This design was run with modified .lib files in place of the original ASAP7 PDK's. Gate delays, capacitances and power were changed (see the excerpt below), so these are not the results of the original ASAP7. The PDK's .lef, .gds and wire RC files are unchanged.

`config.mk`:
```
export PLATFORM = asap7
export DESIGN_NAME = sap1_controller_sequencer
export DESIGN_NICKNAME = d
export VERILOG_FILES = /design/src/rtl/sap1_pkg.sv /design/src/rtl/sap1_ring_counter.sv /design/src/rtl/sap1_controller_sequencer.sv
export SDC_FILE = /design/constraint.sdc
export NUM_CORES = 1
export LEC_CHECK = 0
export ABC_AREA = 1
export BC_NLDM_LIB_FILES = /design/modified/asap7sc7p5t_AO_RVT_FF_nldm_211120.lib /design/modified/asap7sc7p5t_INVBUF_RVT_FF_nldm_220122.lib /design/modified/asap7sc7p5t_OA_RVT_FF_nldm_211120.lib /design/modified/asap7sc7p5t_SIMPLE_RVT_FF_nldm_211120.lib /design/modified/asap7sc7p5t_SEQ_RVT_FF_nldm_220123.lib
export BUFFER_PORTS_ARGS = -buffer_cell BUFx2_ASAP7_75t_R
export CAP_MARGIN = 30
export CORE_MARGIN = 1
export CORE_UTILIZATION = 45
export CORNER = BC
export CTS_BUF_LIST = BUFx8_ASAP7_75t_R
export CTS_CLUSTER_SIZE = 20
export DETAILED_ROUTE_END_ITERATION = 8
export PLACE_DENSITY = 0.75
export REMOVE_ABC_BUFFERS = 1
export SLEW_MARGIN = 10
export SYNTH_ARGS = -nofsm -noshare
export SYNTH_HDL_FRONTEND = slang
export SYNTH_SLANG_ARGS = --single-unit
export TNS_END_PERCENT = 20
```
`constraint.sdc`:
```
# times in ps, capacitances in fF
create_clock -name CLK -period 107 [get_ports CLK]
set_input_delay 10.7 -clock CLK [delete_from_list [all_inputs] [get_ports CLK]]
set_output_delay 10.7 -clock CLK [all_outputs]
set_load 1 [all_outputs]
```
`src/rtl/sap1_pkg.sv`:
```
// sap1_pkg
// Shared definitions for the SAP-1 controller/sequencer:
//   - instruction opcodes (upper nibble of the instruction register)
//   - one-hot T-state encodings T1..T6
//   - bit positions of the 12-bit control word, ordered
//     Cp,Ep,Lm,CE,Li,Ei,La,Ea,Su,Eu,Lb,Lo from MSB to LSB
package sap1_pkg;

    localparam logic [3:0] OP_LDA = 4'b0000;
    localparam logic [3:0] OP_ADD = 4'b0001;
    localparam logic [3:0] OP_SUB = 4'b0010;
    localparam logic [3:0] OP_OUT = 4'b1110;
    localparam logic [3:0] OP_HLT = 4'b1111;

    // Ring counter states, one-hot: bit0 = T1 ... bit5 = T6
    typedef enum logic [5:0] {
        T1 = 6'b000001,
        T2 = 6'b000010,
        T3 = 6'b000100,
        T4 = 6'b001000,
        T5 = 6'b010000,
        T6 = 6'b100000
    } t_state_e;

    localparam int CW_W  = 12;
    localparam int CW_CP = 11;
    localparam int CW_EP = 10;
    localparam int CW_LM = 9;
    localparam int CW_CE = 8;
    localparam int CW_LI = 7;
    localparam int CW_EI = 6;
    localparam int CW_LA = 5;
    localparam int CW_EA = 4;
    localparam int CW_SU = 3;
    localparam int CW_EU = 2;
    localparam int CW_LB = 1;
    localparam int CW_LO = 0;

endpackage

```
`src/rtl/sap1_ring_counter.sv`:
```
// sap1_ring_counter
// Six-state one-hot ring counter T1 -> T2 -> ... -> T6 -> T1.
// Ports:
//   CLK     in   rising-edge clock
//   CLR     in   synchronous active-high reset, forces T1 (highest priority)
//   hold    in   keep the current state (used while halted)
//   restart in   jump back to T1 on the next edge (early instruction end)
//   t_state out  6-bit one-hot state, bit0 = T1 ... bit5 = T6
module sap1_ring_counter
    import sap1_pkg::*;
(
    input  logic       CLK,
    input  logic       CLR,
    input  logic       hold,
    input  logic       restart,
    output logic [5:0] t_state
);

    t_state_e state;

    always_ff @(posedge CLK) begin
        if (CLR) begin
            state <= T1;
        end else if (hold) begin
            state <= state;
        end else if (restart) begin
            state <= T1;
        end else begin
            case (state)
                T1:      state <= T2;
                T2:      state <= T3;
                T3:      state <= T4;
                T4:      state <= T5;
                T5:      state <= T6;
                T6:      state <= T1;
                // Any corrupted encoding recovers to a legal one-hot state
                default: state <= T1;
            endcase
        end
    end

    assign t_state = state;

endmodule

```
`src/rtl/sap1_controller_sequencer.sv`:
```
// sap1_controller_sequencer
// SAP-1 control unit: runs the T1..T6 ring counter and decodes the opcode
// into the datapath control lines. Controls are combinational from
// (t_state, opcode, halted); the only state is the ring and the halted flag.
// Ports:
//   CLK, CLR          clock and synchronous active-high reset
//   opcode[3:0]       instruction register upper nibble, used in T4..T6
//   t_state[5:0]      one-hot ring state (debug/observability)
//   Cp Ep Lm CE Li Ei La Ea Su Eu Lb Lo   active-high control lines
//   HALT              processor halted; only CLR leaves this condition
// Build option:
//   SAP1_VAR_CYCLE_EN  when defined, instructions end early once no further
//                      T-state has work (LDA after T5, OUT/NOP after T4).
module sap1_controller_sequencer
    import sap1_pkg::*;
(
    input  logic       CLK,
    input  logic       CLR,
    input  logic [3:0] opcode,
    output logic [5:0] t_state,
    output logic       Cp,
    output logic       Ep,
    output logic       Lm,
    output logic       CE,
    output logic       Li,
    output logic       Ei,
    output logic       La,
    output logic       Ea,
    output logic       Su,
    output logic       Eu,
    output logic       Lb,
    output logic       Lo,
    output logic       HALT
);

    logic            halted;
    logic            hold;
    logic            restart;
    logic            hlt_at_t4;
    logic [CW_W-1:0] ctrl;

    assign hlt_at_t4 = (t_state == T4) && (opcode == OP_HLT);

    // The edge ending T4 of HLT both sets halted and must not advance the
    // ring, so hold covers that edge as well as the halted period itself.
    assign hold = halted || hlt_at_t4;

`ifdef SAP1_VAR_CYCLE_EN
    logic known_t4_work;
    assign known_t4_work = (opcode == OP_LDA) || (opcode == OP_ADD) ||
                           (opcode == OP_SUB) || (opcode == OP_HLT);
    assign restart = ((t_state == T5) && (opcode == OP_LDA)) ||
                     ((t_state == T4) && !known_t4_work)      ||
                     ((t_state == T4) && (opcode == OP_OUT));
`else
    assign restart = 1'b0;
`endif

    sap1_ring_counter u_ring (
        .CLK     (CLK),
        .CLR     (CLR),
        .hold    (hold),
        .restart (restart),
        .t_state (t_state)
    );

    always_ff @(posedge CLK) begin
        if (CLR) begin
            halted <= 1'b0;
        end else if (hlt_at_t4) begin
            halted <= 1'b1;
        end
    end

    always_comb begin
        ctrl = '0;
        if (!halted) begin
            case (t_state)
                T1: begin
                    ctrl[CW_EP] = 1'b1;
                    ctrl[CW_LM] = 1'b1;
                end
                T2: ctrl[CW_CP] = 1'b1;
                T3: begin
                    ctrl[CW_CE] = 1'b1;
                    ctrl[CW_LI] = 1'b1;
                end
                T4: begin
                    case (opcode)
                        OP_LDA, OP_ADD, OP_SUB: begin
                            ctrl[CW_EI] = 1'b1;
                            ctrl[CW_LM] = 1'b1;
                        end
                        OP_OUT: begin
                            ctrl[CW_EA] = 1'b1;
                            ctrl[CW_LO] = 1'b1;
                        end
                        default: ;
                    endcase
                end
                T5: begin
                    case (opcode)
                        OP_LDA: begin
                            ctrl[CW_CE] = 1'b1;
                            ctrl[CW_LA] = 1'b1;
                        end
                        OP_ADD, OP_SUB: begin
                            ctrl[CW_CE] = 1'b1;
                            ctrl[CW_LB] = 1'b1;
                        end
                        default: ;
                    endcase
                end
                T6: begin
                    if ((opcode == OP_ADD) || (opcode == OP_SUB)) begin
                        ctrl[CW_EU] = 1'b1;
                        ctrl[CW_LA] = 1'b1;
                        ctrl[CW_SU] = (opcode == OP_SUB);
                    end
                end
                default: ;
            endcase
        end
    end

    assign Cp   = ctrl[CW_CP];
    assign Ep   = ctrl[CW_EP];
    assign Lm   = ctrl[CW_LM];
    assign CE   = ctrl[CW_CE];
    assign Li   = ctrl[CW_LI];
    assign Ei   = ctrl[CW_EI];
    assign La   = ctrl[CW_LA];
    assign Ea   = ctrl[CW_EA];
    assign Su   = ctrl[CW_SU];
    assign Eu   = ctrl[CW_EU];
    assign Lb   = ctrl[CW_LB];
    assign Lo   = ctrl[CW_LO];
    assign HALT = halted;

endmodule
```
`asap7_excerpts/config.mk`:
```
# Some lines of asap7/config.mk
# The design's config.mk overrides what is set with ?=.
export DONT_USE_CELLS          = *x1p*_ASAP7* *xp*_ASAP7*
export DONT_USE_CELLS          += SDF* ICG*
export PLACE_DENSITY ?= 0.60
export MIN_ROUTING_LAYER       ?= M2
export MIN_CLK_ROUTING_LAYER   ?= M4
export MAX_ROUTING_LAYER       ?= M7
```
`asap7_excerpts/tech.lef`:
```
# Some lines of asap7/lef/asap7_tech_1x_201209.lef
LAYER M2
  TYPE ROUTING ;
  DIRECTION HORIZONTAL ;
  WIDTH 0.018 ;
  PITCH 0.045 0.036 ;
END M2
LAYER M3
  TYPE ROUTING ;
  DIRECTION VERTICAL ;
  PITCH 0.036 ;
  WIDTH 0.018 ;
END M3
LAYER M4
  TYPE ROUTING ;
  DIRECTION HORIZONTAL ;
  PITCH 0.048 ;
  WIDTH 0.024 ;
END M4
LAYER M5
  TYPE ROUTING ;
  DIRECTION VERTICAL ;
  PITCH 0.048 ;
  WIDTH 0.024 ;
END M5
LAYER M6
  TYPE ROUTING ;
  DIRECTION HORIZONTAL ;
  PITCH 0.064 ;
  WIDTH 0.032 ;
END M6
LAYER M7
  TYPE ROUTING ;
  DIRECTION VERTICAL ;
  PITCH 0.064 ;
  WIDTH 0.032 ;
  TYPE ROUTING ;
  DIRECTION VERTICAL ;
END M7
# Some lines of asap7/lef/asap7sc7p5t_28_R_1x_220121a.lef
SITE asap7sc7p5t
  CLASS CORE ;
  SIZE 0.054 BY 0.270 ;
END asap7sc7p5t
```
`asap7_excerpts/setRC.tcl`:
```
# Some lines of asap7/setRC.tcl
# Resistance in kohm and capacitance in fF, per um of wire. Final timing uses extracted values instead.
set_layer_rc -layer M2 -resistance 4.62311E-02 -capacitance 1.84542E-01
set_layer_rc -layer M3 -resistance 3.63251E-02 -capacitance 1.53955E-01
set_layer_rc -layer M4 -resistance 2.03083E-02 -capacitance 1.89434E-01
set_layer_rc -layer M5 -resistance 1.93005E-02 -capacitance 1.71593E-01
set_layer_rc -layer M6 -resistance 1.18619E-02 -capacitance 1.76146E-01
set_layer_rc -layer M7 -resistance 1.25311E-02 -capacitance 1.47030E-01
set_wire_rc -signal -resistance 3.23151E-02 -capacitance 1.73323E-01
set_wire_rc -clock -resistance 5.13971E-02 -capacitance 1.44549E-01
```
`asap7_excerpts/modified/cells.lib`:
```
/* modified .lib: these are not the original PDK's values */
/* Excerpt of the modified library that the flow read. It holds, for a selection of cell families,
   the type with the most total area after synthesis of run 1. It also covers part of the worst
   setup path after layout of run 1. Some of that path's arcs have their delay table, with only the
   index points near the path's slews and loads. Of an arc's conditions, only those that set its
   delay on the path are kept. The other tables are samples, cut to their first index points. All
   files have the units and conditions of the first. Everything else is left out. */
/* /design/modified/asap7sc7p5t_AO_RVT_FF_nldm_211120.lib (modified) */
library (asap7sc7p5t_AO_RVT_FF_nldm_211120) {
  delay_model : table_lookup;
  capacitive_load_unit (1,ff);
  leakage_power_unit : "1pW";
  time_unit : "1ps";
  voltage_unit : "1V";
  nom_voltage : 0.77;
  lu_table_template (delay_template_7x7_x1) {
    variable_1 : input_net_transition;
    variable_2 : total_output_net_capacitance;
  }
  cell (AO21x2_ASAP7_75t_R) {
    area : 0.10206;
    leakage_power () {
      value : 84.9053;
    }
    pin (Y) {
      direction : output;
      function : "(A1 * A2) + (B)";
      timing () {
        related_pin : "B";
        timing_sense : positive_unate;
        timing_type : combinational;
        when : "(!A1 * A2)";
        cell_fall (delay_template_7x7_x1) {
          index_1 ("5, 10, 20");
          index_2 ("1.44, 2.88");
          values ( \
            "17.6331, 20.0421", \
            "18.7263, 21.1437", \
            "20.9083, 23.3089" \
          );
        }
      }
    }
    pin (A1) {
      direction : input;
      capacitance : 0.724973;
      rise_capacitance : 0.724973;
      fall_capacitance : 0.717101;
    }
    pin (A2) {
      direction : input;
      capacitance : 0.743603;
      rise_capacitance : 0.743514;
      fall_capacitance : 0.743603;
    }
    pin (B) {
      direction : input;
      capacitance : 0.743899;
      rise_capacitance : 0.735481;
      fall_capacitance : 0.743899;
    }
  }
}
/* /design/modified/asap7sc7p5t_INVBUF_RVT_FF_nldm_220122.lib (modified) */
library (asap7sc7p5t_INVBUF_RVT_FF_nldm_211120) {
  lu_table_template (delay_template_7x7_x1) {
    variable_1 : input_net_transition;
    variable_2 : total_output_net_capacitance;
  }
  cell (BUFx3_ASAP7_75t_R) {
    area : 0.08748;
    pin (Y) {
      direction : output;
      function : "A";
      timing () {
        related_pin : "A";
        timing_sense : positive_unate;
        timing_type : combinational;
        cell_rise (delay_template_7x7_x1) {
          index_1 ("5, 10, 20");
          index_2 ("1.44, 2.88");
          values ( \
            "8.69932, 9.95303", \
            "9.84585, 11.0832", \
            "11.8691, 13.1212" \
          );
        }
      }
    }
    pin (A) {
      direction : input;
      capacitance : 0.631097;
      rise_capacitance : 0.630963;
      fall_capacitance : 0.631097;
    }
  }
  cell (BUFx6f_ASAP7_75t_R) {
    area : 0.1458;
    leakage_power () {
      value : 221.791;
    }
    pin (Y) {
      direction : output;
      function : "A";
    }
    pin (A) {
      direction : input;
      capacitance : 1.21318;
      rise_capacitance : 1.21318;
      fall_capacitance : 1.20995;
    }
  }
  cell (INVx1_ASAP7_75t_R) {
    area : 0.04374;
    leakage_power () {
      value : 38.8133;
    }
    pin (Y) {
      direction : output;
      function : "!A";
    }
    pin (A) {
      direction : input;
      capacitance : 0.670042;
      rise_capacitance : 0.670004;
      fall_capacitance : 0.670042;
    }
  }
  cell (INVx2_ASAP7_75t_R) {
    area : 0.05832;
    pin (Y) {
      direction : output;
      function : "!A";
      timing () {
        related_pin : "A";
        timing_sense : negative_unate;
        timing_type : combinational;
        cell_rise (delay_template_7x7_x1) {
          index_1 ("5, 10");
          index_2 ("1.44, 2.88");
          values ( \
            "3.22817, 4.51118", \
            "4.14312, 5.62932" \
          );
        }
      }
    }
    pin (A) {
      direction : input;
      capacitance : 1.29404;
      rise_capacitance : 1.2931;
      fall_capacitance : 1.29404;
    }
  }
}
/* /design/modified/asap7sc7p5t_OA_RVT_FF_nldm_211120.lib (modified) */
library (asap7sc7p5t_OA_RVT_FF_nldm_211120) {
  lu_table_template (delay_template_7x7_x1) {
    variable_1 : input_net_transition;
    variable_2 : total_output_net_capacitance;
  }
  power_lut_template (power_template_7x7_x1) {
    variable_1 : input_transition_time;
    variable_2 : total_output_net_capacitance;
  }
  cell (OAI21x1_ASAP7_75t_R) {
    area : 0.11664;
    leakage_power () {
      value : 83.3329;
    }
    pin (Y) {
      direction : output;
      function : "(!A1 * !A2) + (!B)";
      timing () {
        related_pin : "B";
        timing_sense : negative_unate;
        timing_type : combinational;
        when : "(!A1 * A2)";
        cell_fall (delay_template_7x7_x1) {
          index_1 ("5, 10");
          index_2 ("1.44, 2.88, 5.76");
          values ( \
            "5.0072, 6.86146, 10.5322", \
            "5.90137, 7.74755, 11.4433" \
          );
        }
      }
      internal_power () {
        related_pin : "B";
        when : "(!A1 * A2)";
        rise_power (power_template_7x7_x1) {
          index_1 ("5, 10, 20");
          index_2 ("0.72, 1.44");
          values ( \
            "0.394531, 0.40216", \
            "0.385392, 0.389995", \
            "0.385501, 0.388994" \
          );
        }
      }
    }
    pin (A1) {
      direction : input;
      capacitance : 1.12768;
      rise_capacitance : 1.12768;
      fall_capacitance : 1.11468;
    }
    pin (A2) {
      direction : input;
      capacitance : 0.981817;
      rise_capacitance : 0.980625;
      fall_capacitance : 0.981817;
    }
    pin (B) {
      direction : input;
      capacitance : 1.25479;
      rise_capacitance : 1.25423;
      fall_capacitance : 1.25479;
    }
  }
}
/* /design/modified/asap7sc7p5t_SIMPLE_RVT_FF_nldm_211120.lib (modified) */
library (asap7sc7p5t_SIMPLE_RVT_FF_nldm_250407) {
  lu_table_template (delay_template_7x7) {
    variable_1 : input_net_transition;
    variable_2 : total_output_net_capacitance;
  }
  power_lut_template (power_template_7x7) {
    variable_1 : input_transition_time;
    variable_2 : total_output_net_capacitance;
  }
  cell (AND2x2_ASAP7_75t_R) {
    area : 0.08748;
    cell_leakage_power : 69.456;
    leakage_power () {
      value : 69.456;
    }
    pin (Y) {
      direction : output;
      function : "(A * B)";
      timing () {
        related_pin : "A";
        timing_sense : positive_unate;
        timing_type : combinational;
        cell_rise (delay_template_7x7) {
          index_1 ("5, 10");
          index_2 ("1.44, 2.88, 5.76");
          values ( \
            "15.9792, 18.7153, 23.4351", \
            "17.0457, 19.7792, 24.4928" \
          );
        }
      }
    }
    pin (A) {
      direction : input;
      capacitance : 0.593803;
      rise_capacitance : 0.593803;
      fall_capacitance : 0.581948;
    }
    pin (B) {
      direction : input;
      capacitance : 0.605862;
      rise_capacitance : 0.604946;
      fall_capacitance : 0.605862;
    }
  }
  cell (NAND2x1_ASAP7_75t_R) {
    area : 0.08748;
    cell_leakage_power : 91.2785;
    leakage_power () {
      value : 91.2785;
    }
    pin (Y) {
      direction : output;
      function : "(!A) + (!B)";
      timing () {
        related_pin : "A";
        timing_sense : negative_unate;
        timing_type : combinational;
        cell_rise (delay_template_7x7) {
          index_1 ("5, 10");
          index_2 ("0.72, 1.44");
          values ( \
            "5.50601, 6.92761", \
            "6.66973, 8.09982" \
          );
        }
      }
      internal_power () {
        related_pin : "B";
        rise_power (power_template_7x7) {
          index_1 ("5, 10");
          index_2 ("0.72, 1.44");
          values ( \
            "0.233093, 0.254846", \
            "0.212594, 0.231467" \
          );
        }
      }
    }
    pin (A) {
      direction : input;
      capacitance : 1.41346;
      rise_capacitance : 1.41346;
      fall_capacitance : 1.36936;
    }
    pin (B) {
      direction : input;
      capacitance : 1.41552;
      rise_capacitance : 1.41341;
      fall_capacitance : 1.41552;
    }
  }
  cell (NOR2x1_ASAP7_75t_R) {
    area : 0.08748;
    cell_leakage_power : 48.1665;
    leakage_power () {
      value : 48.1665;
    }
    pin (Y) {
      direction : output;
      function : "(!A * !B)";
      timing () {
        related_pin : "B";
        timing_sense : negative_unate;
        timing_type : combinational;
        cell_rise (delay_template_7x7) {
          index_1 ("10, 20");
          index_2 ("0.72, 1.44");
          values ( \
            "6.8362, 8.76999", \
            "8.48044, 11.0693" \
          );
        }
      }
    }
    pin (A) {
      direction : input;
      capacitance : 1.42717;
      rise_capacitance : 1.3791;
      fall_capacitance : 1.42717;
    }
    pin (B) {
      direction : input;
      capacitance : 1.44649;
      rise_capacitance : 1.44649;
      fall_capacitance : 1.44392;
    }
  }
  cell (OR3x1_ASAP7_75t_R) {
    area : 0.08748;
    pin (Y) {
      direction : output;
      function : "(A) + (B) + (C)";
      timing () {
        related_pin : "A";
        timing_sense : positive_unate;
        timing_type : combinational;
        cell_fall (delay_template_7x7) {
          index_1 ("5, 10, 20");
          index_2 ("1.44, 2.88, 5.76");
          values ( \
            "14.6001, 17.6198, 22.8638", \
            "15.4676, 18.4919, 23.7391", \
            "17.4885, 20.513, 25.7623" \
          );
        }
      }
    }
    pin (A) {
      direction : input;
      capacitance : 0.804045;
      rise_capacitance : 0.804045;
      fall_capacitance : 0.802534;
    }
    pin (B) {
      direction : input;
      capacitance : 0.75422;
      rise_capacitance : 0.739796;
      fall_capacitance : 0.75422;
    }
    pin (C) {
      direction : input;
      capacitance : 0.79491;
      rise_capacitance : 0.77879;
      fall_capacitance : 0.79491;
    }
  }
  cell (OR4x1_ASAP7_75t_R) {
    area : 0.10206;
    cell_leakage_power : 71.7046;
    leakage_power () {
      value : 71.7046;
    }
    pin (Y) {
      direction : output;
      function : "(A) + (B) + (C) + (D)";
    }
    pin (A) {
      direction : input;
      capacitance : 0.808024;
      rise_capacitance : 0.808024;
      fall_capacitance : 0.806117;
    }
    pin (B) {
      direction : input;
      capacitance : 0.754783;
      rise_capacitance : 0.740637;
      fall_capacitance : 0.754783;
    }
    pin (C) {
      direction : input;
      capacitance : 0.753171;
      rise_capacitance : 0.737589;
      fall_capacitance : 0.753171;
    }
    pin (D) {
      direction : input;
      capacitance : 0.775445;
      rise_capacitance : 0.758504;
      fall_capacitance : 0.775445;
    }
  }
}
/* /design/modified/asap7sc7p5t_SEQ_RVT_FF_nldm_220123.lib (modified) */
library (asap7sc7p5t_SEQ_RVT_FF_nldm_220123) {
  lu_table_template (delay_template_7x7) {
    variable_1 : input_net_transition;
    variable_2 : total_output_net_capacitance;
  }
  power_lut_template (passive_power_template_7x1) {
    variable_1 : input_transition_time;
  }
  cell (DFFHQNx1_ASAP7_75t_R) {
    area : 0.2916;
    leakage_power () {
      value : 132.614;
    }
    pin (QN) {
      direction : output;
      function : "IQN";
    }
    pin (CLK) {
      direction : input;
      capacitance : 0.480249;
      rise_capacitance : 0.476053;
      fall_capacitance : 0.480249;
      internal_power () {
        when : "(!D * !QN)";
        fall_power (passive_power_template_7x1) {
          index_1 ("5, 10, 20");
          values ( \
            "0.70074, 0.695084, 0.69005" \
          );
        }
      }
    }
    pin (D) {
      direction : input;
      capacitance : 0.571642;
      rise_capacitance : 0.571642;
      fall_capacitance : 0.569716;
    }
    ff (IQN,IQNN) {
      clocked_on : "CLK";
      next_state : "!D";
    }
  }
  cell (DFFHQNx2_ASAP7_75t_R) {
    area : 0.30618;
    pin (QN) {
      direction : output;
      function : "IQN";
      timing () {
        related_pin : "CLK";
        timing_sense : non_unate;
        timing_type : rising_edge;
        cell_rise (delay_template_7x7) {
          index_1 ("5, 10");
          index_2 ("2.88, 5.76, 11.52");
          values ( \
            "30.691, 35.0518, 42.084", \
            "31.8018, 36.1786, 43.2179" \
          );
        }
      }
    }
    pin (CLK) {
      direction : input;
      capacitance : 0.480202;
      rise_capacitance : 0.476022;
      fall_capacitance : 0.480202;
    }
    pin (D) {
      direction : input;
      capacitance : 0.571829;
      rise_capacitance : 0.571829;
      fall_capacitance : 0.569877;
    }
    ff (IQN,IQNN) {
      clocked_on : "CLK";
      next_state : "!D";
    }
  }
}
```
# results with the modified .lib
## Use of the excerpt's cells after synthesis of run 1

Instances and area:

| cell | number | area of all instances (sq um) |
|---|---|---|
| DFFHQNx1 | 7 | 2.041 |
| NAND2x1 | 19 | 1.662 |
| OAI21x1 | 12 | 1.400 |
| INVx1 | 20 | 0.875 |
| NOR2x1 | 7 | 0.612 |
| OR4x1 | 3 | 0.306 |
| BUFx6f | 2 | 0.292 |
| AND2x2 | 3 | 0.262 |
| OR3x1 | 3 | 0.262 |
| INVx2 | 4 | 0.233 |
| AO21x2 | 1 | 0.102 |
| types not in the excerpt (12) | 18 | 2.260 |
| total | 99 | 10.308 |

## Worst setup path after layout of run 1, arc by arc

Extracted parasitics: loads include the wires, and delays are computed at the effective capacitance, not at the whole load.

| launch | value |
|---|---|
| path kind | register -> output |
| clock arrival at the launching flip-flop | 22.7 ps |

Arcs:

| cell | pins | edge in and out | input wire delay (ps) | input transition (ps) | output load (fF) | arc delay (ps) | arrival at the output (ps) |
|---|---|---|---|---|---|---|---|
| DFFHQNx2 | CLK -> QN | rise -> rise | 0.0 | 5.5 | 5.78 | 35.0 | 57.7 |
| INVx8 | A -> Y | rise -> fall | 0.5 | 21.1 | 1.55 | 3.6 | 61.8 |
| OR3x1 | A -> Y | fall -> fall | 0.1 | 3.9 | 1.48 | 14.4 | 76.3 |
| AO21x2 | B -> Y | fall -> fall | 0.1 | 8.8 | 2.12 | 19.6 | 96.0 |
| INVx2 | A -> Y | fall -> rise | 0.1 | 9.7 | 1.30 | 3.9 | 100.0 |
| OAI21x1 | B -> Y | rise -> fall | 0.1 | 4.4 | 4.10 | 8.2 | 108.2 |
| NOR2x1 | B -> Y | fall -> rise | 0.4 | 14.9 | 0.70 | 7.6 | 116.1 |
| BUFx3 | A -> Y | rise -> rise | 0.1 | 9.3 | 1.13 | 9.4 | 125.6 |

| at the end point | value |
|---|---|
| arrival | 125.7 ps |
| data required time | 96.3 ps |
| path slack | -29.4 ps |

# results with the modified .lib
==> impl_metrics.ini, run 1 <==
[cells_and_area]
syn2layout_area_growth_pct = 49.51
utilization_pct = 70.66
drive_above_1_share_pct = 51.37
final_area_um2 = 15.41
antenna_cells = 0
nets = 153
num-fill-cells = 127

[floorplan]
die_x_um = 6.786
die_area_um2 = 46.05
core_area_um2 = 21.81
die_y_um = 6.786
initial_core_util_pct = 47.26
rows = 17
ioPinCount = 25

[timing]
setup_tns_ps = -322.8
hold_violations = 0
worstMarginPinSlew_ps = 37.19
setup_ws_ps = -29.39
maxSlewHeadroom_pct = 88.38
max_freq_ghz = 7.332
slew_violations = 0
rsz0062_at_grt = true
worst_clock_skew_ps = 0.5692
period_share_pct = 127.5
setup_viol = 17
min_period_ps = 136.4

[synth]
async_flop_share_pct = 0
synth_largest_area_cell = DFFHQNx1
netlist.area_leader.share_pct = 19.80
synth.distinct_cells = 23
synth_warnings = 1
syn_avg_cell_area_um2 = 0.1041
ys_top_cells_by_area = DFFHQNx1 (20%), NAND2x1 (16%), OAI21x1 (14%)
netlist_area_um2 = 10.31
yosysSeqAreaShare_pct = 19.80
synth_ff_type = DFFHQNx1
synth_cells = 99
ys_seq_elements = 7

[worst_setup_path]
end_kind = output pin
r2r_cells = 8
slowest_delay_ps = 35
crit_fanout = 3
crit_required_ps = 96
slowest_stage = DFFHQNx2
path_cells = INVx8 -> OR3x1 -> AO21x2 -> INVx2 -> OAI21x1 -> NOR2x1 -> BUFx3
cp-start-kind = flop
crit_arrival_ps = 126
path_class = flop to output pin

[drt]
drc_errors = 0
drt_iter0_drc = 0
dr.pass1.iters = 1
wl_um = 202
ant_nets = 0
viasPerCell = 5.017
wire_per_inst_um = 1.122
num_vias = 903

[power]
peakVddDrop_mv = 9.946
total_power_uw = 453.9
p_leak_nw = 11.66
power.clock.fraction_pct = 39.3
pwr-share-seq_pct = 25.1
switching_share_pct = 28.04
p_sw_uw = 127.3
p_int_uw = 326.6
powerDensity_nw_per_um2 = 29450
combPwrFrac_pct = 35.5

[job]
cap_violations = 0

[run_status]
violations = negative setup slack
outcome = finished with violations

[global_route]
track_usage_pct = 5.943
grt_pass1_wl_um = 341
grt_max_degree = 8
grt_overflow = 0
grt_pass1_vias = 888

[hold_path]
hold_depth = 3
hp-class = input port to flop

[place]
gp_congestion = 0.4938
place_area_um2 = 14.49
hpwl_um = 176.1
numPortBuffers = 24

[clock_tree]
insertion_delay_ps = 23
cts-buffers-inserted = 3
holdBufCountCts = 0
cts_max_level = 1
path_clk_slew_ps = 6
cts_tree = built
cts_buffer_depth = 2
numClockSinks = 7
cts-root-buf = BUFx8
## layer usage
metal	wire length, um	share of wire [%]	vias up	GRT usage [%]
M4	25	12	10	2.214
M2	68	34	459	11.31
M1	-	-	384	-
M3	99	49	50	13.02
M5	9	4.5	0	2.167
M6	0	0	0	0
M7	0	0	-	0
## state kept, by name, summed over array words and instances (netlist names)
name / cells
u_ring.t_state: 6
HALT: 1
## timing repair
| action | 4_1_cts | 5_1_grt |
|---|---|---|
| setup buffers | 1 | 0 |
| pin swaps | 11 | 1 |
| setup endpoints to repair | 18 | 18 |
| gates resized for setup | 12 | 0 |
## per-stage QoR
step,worst slack (ps),std cells,hold slack [ps]
5_1_grt,-32.63,180,7.821
4_1_cts,-29.58,180,6.823
3_5_place_dp,-7.995,175,30.66
6_report,-29.39,180,6.674
3_3_place_gp,-7.572,175,30.49
2_1_floorplan,-19.26,91,18.73
## power by group through the flow
stage / Combinational [mW] / Clock, mW / Sequential, mW
after floorplan: 0.0808 / 0 / 0.120
after global placement: 0.154 / 0 / 0.115
after detailed placement: 0.155 / 0 / 0.115
after CTS: 0.163 / 0.179 / 0.114
after global routing: 0.169 / 0.184 / 0.114
final: 0.161 / 0.179 / 0.114
## worst max-delay path, delay by kind of cell, from the launching register on
kind                   cells  cell delay [ps]
DFF                        1               35
AOI/OAI and AO/OA          2               28
buffers and inverters      3               17
and+or+nand+nor            2               22
## cells in the final DEF (no fill, tap or decap), types with 2 or more instances in the layout
cell type,synthesis,routed
AND2x2,3,2
BUFx2,3,18
BUFx3,0,30
BUFx6f,2,3
BUFx8,0,3
DFFHQNx1,7,4
DFFHQNx2,0,3
INVx1,20,20
INVx2,4,5
NAND2x1,19,19
NAND2x2,2,2
NOR2x1,7,6
NOR2x2,3,4
OAI21x1,12,12
OR3x1,3,3
OR4x1,3,3
## kinds of logic after synthesis
family,share of synthesized area (%)
AND/OR/NAND/NOR,39.89
flip-flops,19.80
buffers and inverters,23.48
AO/OA/AOI/OAI,16.83
## synth_stat cells (2+ instances only)
cell type  instances
NOR2x1             7
BUFx4f             2
AND2x2             3
NAND2x2            2
OR4x1              3
NAND2x1           19
OAI21x1           12
BUFx2              3
DFFHQNx1           7
NOR2x2             3
INVx2              4
BUFx6f             2
OR3x1              3
INVx1             20
## final cells by class
type                    count  area (um^2)  share of cell area, %
clock inverters             1      0.04374                 0.2838
flip-flops and latches      7        2.085                  13.53
multi-input cells          57        5.963                  38.69
repair buffers             51        4.374                  28.38
well taps                  34       0.9914                  6.433
clock buffers               3       0.5249                  3.406
inverters                  27        1.429                  9.271
## path summary, 6_finish.rpt
kind                                                      from                             end  slack (ps)
worst min-delay path                                       CLR  u_ring.t_state[0]$_SDFFE_PP1N_           7
worst max-delay path                         HALT$_SDFFE_PP0P_                              Eu         -29
worst min register to register  u_ring.t_state[1]$_SDFFE_PP0N_  u_ring.t_state[1]$_SDFFE_PP0N_          37
worst max register to register  u_ring.t_state[3]$_SDFFE_PP0N_  u_ring.t_state[0]$_SDFFE_PP1N_          -5
No activity file was read; power rests on OpenSTA's default activity.
==> run 2, diff against run 1 <==
- CTS_BUF_LIST: BUFx8_ASAP7_75t_R -> BUFx4_ASAP7_75t_R
# results with the modified .lib
==> run 2 against run 1 <==
Compared with the run above: the run still ends with negative setup slack unresolved; register-to-register slack about the same; fmax down 1.9%; critical endpoint is now Lm; hold slack worse by 2.3 ps; largest cell class unchanged.
==> impl_metrics.ini, run 2 (synthesized netlist as in run 1, its figures left out) <==
[timing]
max_freq_ghz = 7.196
worst_clock_skew_ps = 0.5742
setup_ws_ps = -31.97
setup_viol = 15
hold_violations = 0
min_period_ps = 139.0
hold_slack_ps = 4.396
slew_violations = 0
rsz0062_at_grt = true
setup_tns_ps = -352.4
maxSlewHeadroom_pct = 88.32
worstMarginPinSlew_ps = 37.38
period_share_pct = 129.9

[cells_and_area]
num-fill-cells = 131
utilization_pct = 69.92
final_area_um2 = 15.25
drive_above_1_share_pct = 52.05
antenna_cells = 0
nets = 153
stdcell_count = 180
syn2layout_area_growth_pct = 47.95
final_cell_mix = BUFx3 (30), INVx1 (19), NAND2x1 (19)
final_common_cell = BUFx3
largest_register_ffs = 6

[place]
hpwl_um = 176.1
post-place-ws_ps = -7.995
numPortBuffers = 24
dp.cells = 175
gp_congestion = 0.4938
place_area_um2 = 14.49

[clock_tree]
insertion_delay_ps = 25
cts-buffers-inserted = 3
numClockSinks = 7
cts_tree = built
cts-root-buf = BUFx4
holdBufCountCts = 0
cts_buffer_depth = 2
cts_max_level = 1
path_clk_slew_ps = 7

[floorplan]
die_area_um2 = 46.05
core_area_um2 = 21.81
die_y_um = 6.786
ioPinCount = 25
rows = 17
die_x_um = 6.786
initial_core_util_pct = 47.26

[drt]
num_vias = 887
wl_m4_um = 24
drt_iter0_drc = 0
viasPerCell = 4.928
wl_m3_um = 96
drc_errors = 0
wire_per_inst_um = 1.094
dr.pass1.iters = 1
wl_um = 197
wl_m2_um = 68
ant_nets = 0

[worst_setup_path]
slowest_stage = DFFHQNx2
crit_required_ps = 96
path_class = flop to output pin
path_delay_family = simple AND/OR/NAND/NOR gates
cp-start-kind = flop
slowest_delay_ps = 36
cpMostUsedCell = NAND2x1
worst-r2r-setup-slack_ps = -5
r2r_cells = 9
crit_arrival_ps = 128
crit_fanout = 4
critPathBufInv = 1
end_kind = output pin
path_cells = NAND2x1 -> NOR2x1 -> AND2x2 -> NAND2x1 -> OAI21x1 -> BUFx3
r2r-start = u_ring.t_state[3]$_SDFFE_PP0N_
r2r_end = u_ring.t_state[0]$_SDFFE_PP1N_

[global_route]
grt_pass1_wl_um = 335
track_usage_pct = 5.776
grt_overflow = 0
grt_max_degree = 8
grt_pass1_vias = 878

[hold_path]
hold_start = CLR
hp-class = input port to flop
hold_depth = 5
min_to = u_ring.t_state[4]$_SDFFE_PP0N_

[run_status]
outcome = finished with violations
violations = negative setup slack

[power]
p_leak_nw = 11.51
switching_share_pct = 30.34
total_power_uw = 406.1
p_int_uw = 282.9
combPwrFrac_pct = 39.8
p_sw_uw = 123.2
peakVddDrop_mv = 7.091
powerDensity_nw_per_um2 = 26630
pwr-share-seq_pct = 28.0
power.clock.fraction_pct = 32.2

[job]
cap_violations = 0
run 2: worst max-delay path by stage:
| stage | start | end | slack, ps | cells past startpoint |
|---|---|---|---|---|
| 2_1_floorplan | u_ring.t_state[5]$_SDFFE_PP0N_ | u_ring.t_state[0]$_SDFFE_PP1N_ | -19 | 7 |
| 3_3_place_gp | u_ring.t_state[3]$_SDFFE_PP0N_ | Lm | -8 | 6 |
| 3_5_place_dp | HALT$_SDFFE_PP0P_ | Eu | -8 | 7 |
| 4_1_cts | HALT$_SDFFE_PP0P_ | Eu | -32 | 7 |
| 5_1_grt | u_ring.t_state[3]$_SDFFE_PP0N_ | Lm | -35 | 6 |
| 6_report | u_ring.t_state[3]$_SDFFE_PP0N_ | Lm | -32 | 6 |
run 2: cell type report:
| type | instances | area, um^2 | area share, % |
|---|---|---|---|
| tap | 34 | 0.9914 | 6.501 |
| multi-input combinational | 57 | 5.963 | 39.10 |
| inverter | 27 | 1.429 | 9.369 |
| timing repair buffer | 51 | 4.374 | 28.68 |
| clock buffer | 4 | 0.4082 | 2.677 |
| sequential | 7 | 2.085 | 13.67 |
run 2: what timing repair did:
item | 4_1_cts | 5_1_grt
setup endpoints to repair | 18 | 18
pin swaps | 9 | 2
setup buffers | 1 | 0
resized for setup | 12 | 0
run 2: power groups by stage:
| stage | Combinational, mW | Clock [mW] | Sequential (mW) |
|---|---|---|---|
| final | 0.161 | 0.131 | 0.114 |
| after global routing | 0.169 | 0.135 | 0.114 |
| after CTS | 0.163 | 0.132 | 0.114 |
| after detailed placement | 0.155 | 0 | 0.115 |
| after global placement | 0.154 | 0 | 0.115 |
| after floorplan | 0.0808 | 0 | 0.120 |
run 2: layer usage:
layer	part of all wire, %	up-vias	track usage, %
M1	-	384	-
M2	35	444	10.97
M3	49	49	12.95
M4	12	10	1.925
M5	4.1	0	1.970
M6	0	0	0
M7	0	-	0
run 2: tightest hold or removal path, cell delays in order:
cell and delay (ps):
BUFx2 8, AO21x1 9, INVx1 3, OAI21x1 2
INVx1 2
